<file path="config.mk">
export PLATFORM = ihp-sg13g2
export DESIGN_NAME = gray_counter_gen
export DESIGN_NICKNAME = d
export VERILOG_FILES = /design/src/rtl/gray_counter_gen.sv
export SDC_FILE = /design/constraint.sdc
export NUM_CORES = 1
export LEC_CHECK = 0
export CORE_AREA = 18 18 81 84
export CTS_BUF_LIST = sg13g2_buf_8
export CTS_CLUSTER_DIAMETER = 200
export DETAILED_ROUTE_END_ITERATION = 8
export DIE_AREA = 0 0 99 102
export DONT_BUFFER_PORTS = 1
export GPL_TIMING_DRIVEN = 1
export HOLD_SLACK_MARGIN = 0.12
export PLACE_DENSITY_LB_ADDON = 0.08
export SLEW_MARGIN = 25
export SYNTH_ARGS = -nofsm -noshare
export SYNTH_HDL_FRONTEND = slang
export SYNTH_SLANG_ARGS = --single-unit
export TNS_END_PERCENT = 100
</file>
<file path="constraint.sdc">
create_clock -name clk -period 1.4 [get_ports clk]
set_input_delay 0.21 -clock clk [delete_from_list [all_inputs] [get_ports clk]]
set_output_delay 0.21 -clock clk [all_outputs]
set_load 0.005 [all_outputs]
</file>
<file path="src/rtl/gray_counter_gen.sv">
// rtl/gray_counter_gen.sv - parametrised up/down counter with registered binary and gray outputs
module gray_counter_gen #(
  parameter int WIDTH    = 4,
  parameter bit SATURATE = 1'b0
) (
  input  logic             clk,
  input  logic             rst,
  input  logic             en,
  input  logic             up_dn,
  input  logic             load,
  input  logic             load_gray,
  input  logic [WIDTH-1:0] load_val,
  output logic [WIDTH-1:0] bin_count,
  output logic [WIDTH-1:0] gray_count,
  output logic             tc,
  output logic             wrap,
  output logic             sat
);

  localparam logic [WIDTH-1:0] MAX  = '1;
  localparam logic [WIDTH-1:0] ZERO = '0;
  localparam logic [WIDTH-1:0] ONE  = {{(WIDTH-1){1'b0}}, 1'b1};

  logic [WIDTH-1:0] r_bin;
  logic [WIDTH-1:0] r_gray;
  logic             r_wrap;
  logic             r_sat;

  logic [WIDTH-1:0] w_load_bin;
  logic [WIDTH-1:0] w_next_bin;
  logic [WIDTH-1:0] w_next_gray;
  logic             w_next_wrap;
  logic             w_next_sat;

  // Gray to binary: each binary bit is the XOR of all gray bits at or above it.
  function automatic logic [WIDTH-1:0] gray2bin(input logic [WIDTH-1:0] g);
    logic [WIDTH-1:0] b;
    b[WIDTH-1] = g[WIDTH-1];
    for (int i = WIDTH - 2; i >= 0; i--) begin
      b[i] = b[i+1] ^ g[i];
    end
    return b;
  endfunction

  assign w_load_bin = load_gray ? gray2bin(load_val) : load_val;

  // Next-state selection: load beats count; limits either wrap or hold.
  always_comb begin
    w_next_bin  = r_bin;
    w_next_wrap = 1'b0;
    w_next_sat  = 1'b0;
    if (load) begin
      w_next_bin = w_load_bin;
    end else if (en) begin
      if (up_dn) begin
        if (r_bin == MAX) begin
          if (SATURATE) begin
            w_next_sat = 1'b1;
          end else begin
            w_next_bin  = ZERO;
            w_next_wrap = 1'b1;
          end
        end else begin
          w_next_bin = r_bin + ONE;
        end
      end else begin
        if (r_bin == ZERO) begin
          if (SATURATE) begin
            w_next_sat = 1'b1;
          end else begin
            w_next_bin  = MAX;
            w_next_wrap = 1'b1;
          end
        end else begin
          w_next_bin = r_bin - ONE;
        end
      end
    end
  end

  // Gray is derived from the next binary value so both registers agree every cycle.
  assign w_next_gray = w_next_bin ^ (w_next_bin >> 1);

  // State registers with synchronous active-low reset.
  always_ff @(posedge clk) begin
    if (!rst) begin
      r_bin  <= ZERO;
      r_gray <= ZERO;
      r_wrap <= 1'b0;
      r_sat  <= 1'b0;
    end else begin
      r_bin  <= w_next_bin;
      r_gray <= w_next_gray;
      r_wrap <= w_next_wrap;
      r_sat  <= w_next_sat;
    end
  end

  assign bin_count  = r_bin;
  assign gray_count = r_gray;
  assign wrap       = r_wrap;
  assign sat        = r_sat;
  assign tc         = up_dn ? (r_bin == MAX) : (r_bin == ZERO);

endmodule

</file>
==> metrics, run 1 <==
Max VDD drop 3222 µV; GRT busiest layer Metal2; core area 4010 µm²; synthesis-stage register bit count 8; largest net degree at the start of global routing 11; synthesized area 1018 µm²; number of clock sinks 8; Final setup viols 0; status finished, final reports clean; crit path launch bin_count[0]; # Taps 0; Hold Crit Start load; fin. max-slew vios 0; Worst R2R Setup Slack between 0.3 and 0.4 ns; # DRC 0; Hold Path End bin_count[0]; number of max-cap violations 0; clk slew on worst S/H paths 0.02 ns; Worst-Margin Slew 0.1791 ns; worst slack, placed 0.3402 ns; cell with the most instances after synthesis xnor2_1; Commonest cells post-synth xnor2_1 (10), dfrbpq_1 (8), o21ai_1 (7), xor2_1 (6), nand2_1 (5); crit share post-route ~76%; unique cell type count in the Yosys netlist 21; ant diodes 0; routed via count 377; r2r worst-path depth 5; CP arrival 1.06 ns; Starting Density roughly 25%; GR Overflow Total 0; IO Port Bufs 0; dominant cell type by area after synthesis dfrbpq_1; layout cell share with drive strength beyond 1 under 10%; max-fanout violation count 0; global placement routability congestion 0.4818; Final WS setup 0.3362 ns; die span in x 99 µm; DRT iter0 DRCs 11; syn_area_per_cell 16.16 µm²; hold buffers post-CTS 0; min Tclk post-route 1.064 ns; Tightest Hold Check Type input port to register; Metal2 Usage GRT roughly 7.4%; Util after Layout 27.69%; Power Density 592.5 nW/µm²; number of detailed-route iterations in the first pass 3; Tot GR Track Use under 10%; RSZ-0062 raised after global routing false; nets@finish 82; CP endpoint kind register; Worst Clk Skew 0.001079 ns; worst skew pair latency 0.12 ns; Metal4 usage 0%; top_reg_cell synth dfrbpq_1; Yosys warnings 1; Metal3 global-route usage approximately 4.3%; worst r2r src bin_count[0]; DP HPWL 1.555 mm; top cells by area, synth dfrbpq_1 (39%), xnor2_1 (14%), xor2_1 (8.6%), o21ai_1 (6.2%), mux2_1 (5.3%); CTS Buffer Depth 2; H-tree levels 1; sequential share of the synthesized area between 30% and 40%; initial antenna violation count 0; slew margin rel. between 90% and 100%; Die H 102 µm; Routed Antenna Nets 0; CTS tree built; final hold vios 0; Startpoint Class register; Area Overhead vs Synth 9.091%; CTS buffer count 3; total power draw approximately 0.66 mW; global-route wire length before repair 2.959 mm; Critical R2R Capture gray_count[2]; Yosys top cell area share 38.50%; Worst EP required 1.40 ns; number of gates resized after CTS 0; Core Rows 17; vias in the first global route 429; Static Leak 183.7 nW; setup bufs post-CTS 0; wire per inst around 27 µm; Syn Inst Count 63; setup_tns 0 ns; Top Ports 21; die area between 10000 and 15000 µm²; vias per inst 5.386; critical path class register to register; crit-path max FO 8; total routed wirelength ~1.9 mm; root buf cell buf_8; hold depth 1; fmax 0.9400 GHz
## through the flow
stage | hold WS (ns) | area, µm² | std cells
2_1_floorplan | 0.2965 | 1069 | 70
6_report | 0.1570 | 1110 | 70
3_5_place_dp | 0.2886 | 1040 | 67
4_1_cts | 0.1573 | 1110 | 70
3_3_place_gp | 0.2890 | 1040 | 67
5_1_grt | 0.1599 | 1110 | 70
## cell type report
cell class / instances / area, µm²
Tie cell: 9 / 65.32
Inverter: 1 / 5.443
Multi-Input combinational cell: 49 / 577.0
Clock buffer: 3 / 70.76
Fill cell: 285 / 2899
Sequential cell: 8 / 391.9
## power by group
| part | switching (mW) | total (mW) | internal (mW) |
|---|---|---|---|
| logic | 0.0375 | 0.0837 | 0.0462 |
| registers | 0.0171 | 0.354 | 0.337 |
| clock network | 0.0626 | 0.220 | 0.157 |
| total | 0.117 | 0.658 | 0.541 |
## layout by cell type, fill, tap and decap left out
| cell | count |
|---|---|
| tielo | 1 |
| tiehi | 8 |
| nand2b_1 | 2 |
| and4_2 | 1 |
| mux2_1 | 3 |
| o21ai_1 | 7 |
| xor2_1 | 6 |
| xnor2_1 | 10 |
| a21oi_1 | 4 |
| nor4_2 | 1 |
| nor2_1 | 1 |
| and4_1 | 1 |
| nor3_1 | 1 |
| buf_8 | 3 |
| inv_1 | 1 |
| and3_1 | 1 |
| dfrbpq_1 | 8 |
| nor2b_1 | 3 |
| nand2_1 | 5 |
| and2_1 | 3 |
## how the worst max path moves through the flow
stage               slack (ns)       endpoint  depth (start not counted)
floorplan                 0.46   bin_count[3]                          5
global placement          0.33  gray_count[2]                          5
detailed placement        0.34  gray_count[2]                          5
CTS                       0.32  gray_count[2]                          5
global route              0.25   bin_count[3]                          5
finish                    0.34  gray_count[2]                          5
## worst max-delay path, stage by stage, from the launching register on
cell      delay [ns]
dfrbpq_1        0.28
and4_2          0.24
o21ai_1         0.08
xor2_1          0.13
xnor2_1         0.13
a21oi_1         0.08
## registers in the layout, indices dropped and copies added, names as in the netlist
| name | cells |
|---|---|
| bin_count | 4 |
| gray_count | 3 |
| wrap | 1 |
## layer usage
metal,vias up,wire [µm],share of wire [%]
Metal3,0,815,43
Metal5,-,0,0
Metal2,156,1061,57
Metal4,0,0,0
Metal1,221,-,-
## cell families (layout without fill, tap and decap cells)
kind of cell | Yosys count | count (layout) | synth area share (%)
xor+xnor | 16 | 16 | 22.82
mux | 3 | 3 | 5.348
compound gates | 11 | 11 | 9.804
other cells | 2 | 9 | 1.426
simple gates | 19 | 19 | 18.72
flops | 8 | 8 | 38.50
buf+inv | 4 | 4 | 3.387
No activity file was read; power rests on OpenSTA's default activity.
==> inputs of run 2 (changes only) <==
- clock period: 1.4 -> 1 ns (I/O delays scaled with it)
==> metrics, run 2 (synthesis results as in run 1) <==
Starting Density 25.38%; vias in the first global route around 410; max-fanout violation count 0; Crit path max-delay family simple AND/OR/NAND/NOR gates; initial antenna violation count 0; global-route wire length before repair 2.793 mm; min Tclk post-route 0.9446 ns; filler-free cell count of the finished design 80; most common cell after layout, fill and taps aside xnor2_1; hold depth 2; Max VDD drop roughly 4800 µV; Util after Layout 30.14%; DRT iter0 DRCs 23; area of the multi-input gates 577.0 µm²; routed via count about 400; slew margin rel. roughly 93%; total power draw 0.9442 mW; worst r2r src bin_count[0]; Worst R2R Setup Slack 0.06 ns; wire per inst about 24 µm; Top Ports 21; Placed Instance Area 1083 µm²; die span in x 99 µm; most frequent CP cell o21ai_1; CP endpoint kind register; worst slack, placed 0.01244 ns; number of detailed-route iterations in the first pass 2; Hold Crit Start rst; Worst path slowest cell dfrbpq_2; Worst-Margin Slew 0.1694 ns; root buf cell buf_8; total routed wirelength 1.926 mm; nets@finish 92; Final setup viols 0; Reg area 397.4 µm²; Routed Antenna Nets 0; Placed Cells 73; layout cell share with drive strength beyond 1 11.25%; status finished, final reports clean; CTS tree built; worst-path cell chain and4_2, o21ai_1, xor2_1, o21ai_1, and2_1; critical path class register to register; final hold vios 0; Die H 102 µm; Hold Path End gray_count[2]; CTS buffer count 3; Tightest Hold Check Type input port to register; Static Leak 177.8 nW; number of flip-flops under the largest register name 4; global placement routability congestion 0.4923; CP arrival 0.95 ns; crit share post-route approximately 94%; core area between 4000 and 5000 µm²; ant diodes 0; RSZ-0062 raised after global routing true; # Taps 0; Worst EP required 1.01 ns; Power Density about 800 nW/µm²; Startpoint Class register; DP HPWL 1.571 mm; Tot GR Track Use between 2 and 3%; worst skew pair latency 0.12 ns; Core Rows 17; r2r worst-path depth 5; Finished Cell Area about 1200 µm²; CP bufs+invs 0; IO Port Bufs 0; die area between 10000 and 15000 µm²; largest net degree at the start of global routing 11; fin. max-slew vios 0; number of clock sinks 8; Critical R2R Capture bin_count[3]; vias per inst 5.038; Area Overhead vs Synth 18.72%; GR Overflow Total 0; # DRC 0; number of max-cap violations 0; Final WS setup 0.05544 ns; H-tree levels 1; FILL cells 289; clk slew on worst S/H paths about 0.020 ns; commonest cells after routing, fill and taps aside xnor2_1 (10), tiehi (8), o21ai_1 (7), buf_1 (7), xor2_1 (6); CTS Buffer Depth 2; fmax 1.059 GHz; crit-path max FO 5; Worst Clk Skew 0.001475 ns; Slowest Stage Delay on Critical Path roughly 0.20 ns
run 2: layout make-up:
type                    count  area share [%]
clock buffers               3           5.856
inverters                   1          0.4505
multi-input cells          49           47.75
flip-flops and latches      8           32.88
tie cells                   9           5.405
repair buffers             10           7.658
run 2: per-stage QoR:
stage	hold slack, ns	TNS, ns
finish	0.1224	0
global route	0.1228	-0.05033
CTS	0.1204	0
detailed placement	0.2276	0
global placement	0.2305	0
floorplan	0.2365	0
run 2: worst reg2reg max path, delay by kind of cell, from the launching register on:
kind	cells	stage delay [ns]
AOI/OAI and AO/OA	2	0.21
xor gates and xnor gates	1	0.13
DFF	1	0.20
and+or+nand+nor	2	0.29
run 2: worst max path at each step:
stage / start / endpoint / slack, ns / cells past startpoint
4_1_cts: bin_count[0] / gray_count[1] / 0.004 / 6
5_1_grt: bin_count[0] / bin_count[3] / -0.04 / 5
3_5_place_dp: bin_count[0] / gray_count[1] / 0.01 / 6
6_report: bin_count[0] / bin_count[3] / 0.06 / 5
3_3_place_gp: bin_count[0] / gray_count[1] / 0.007 / 6
2_1_floorplan: bin_count[0] / bin_count[3] / 0.06 / 5
run 2: repair_timing:
action / 4_1_cts / 5_1_grt
pin swaps: 0 / 5
gates resized for setup: 1 / 3
setup buffers: 0 / 2
hold endpoints to repair: 6 / 0
endpoints found under the setup margin: 2 / 5
hold buffers: 2 / 0
run 2: report_power, final:
part | internal (mW) | switching [mW] | total, mW
Clock | 0.220 | 0.0884 | 0.309
Sequential | 0.475 | 0.0162 | 0.492
Combinational | 0.0786 | 0.0652 | 0.144
Total | 0.774 | 0.170 | 0.944
run 2: metal layers:
layer   part of all wire [%]  routed length (µm)  GRT usage (%)
Metal2                    56                1088          6.770
Metal3                    43                 837          4.199
Metal4                     0                   0              0
Metal5                     0                   0              0
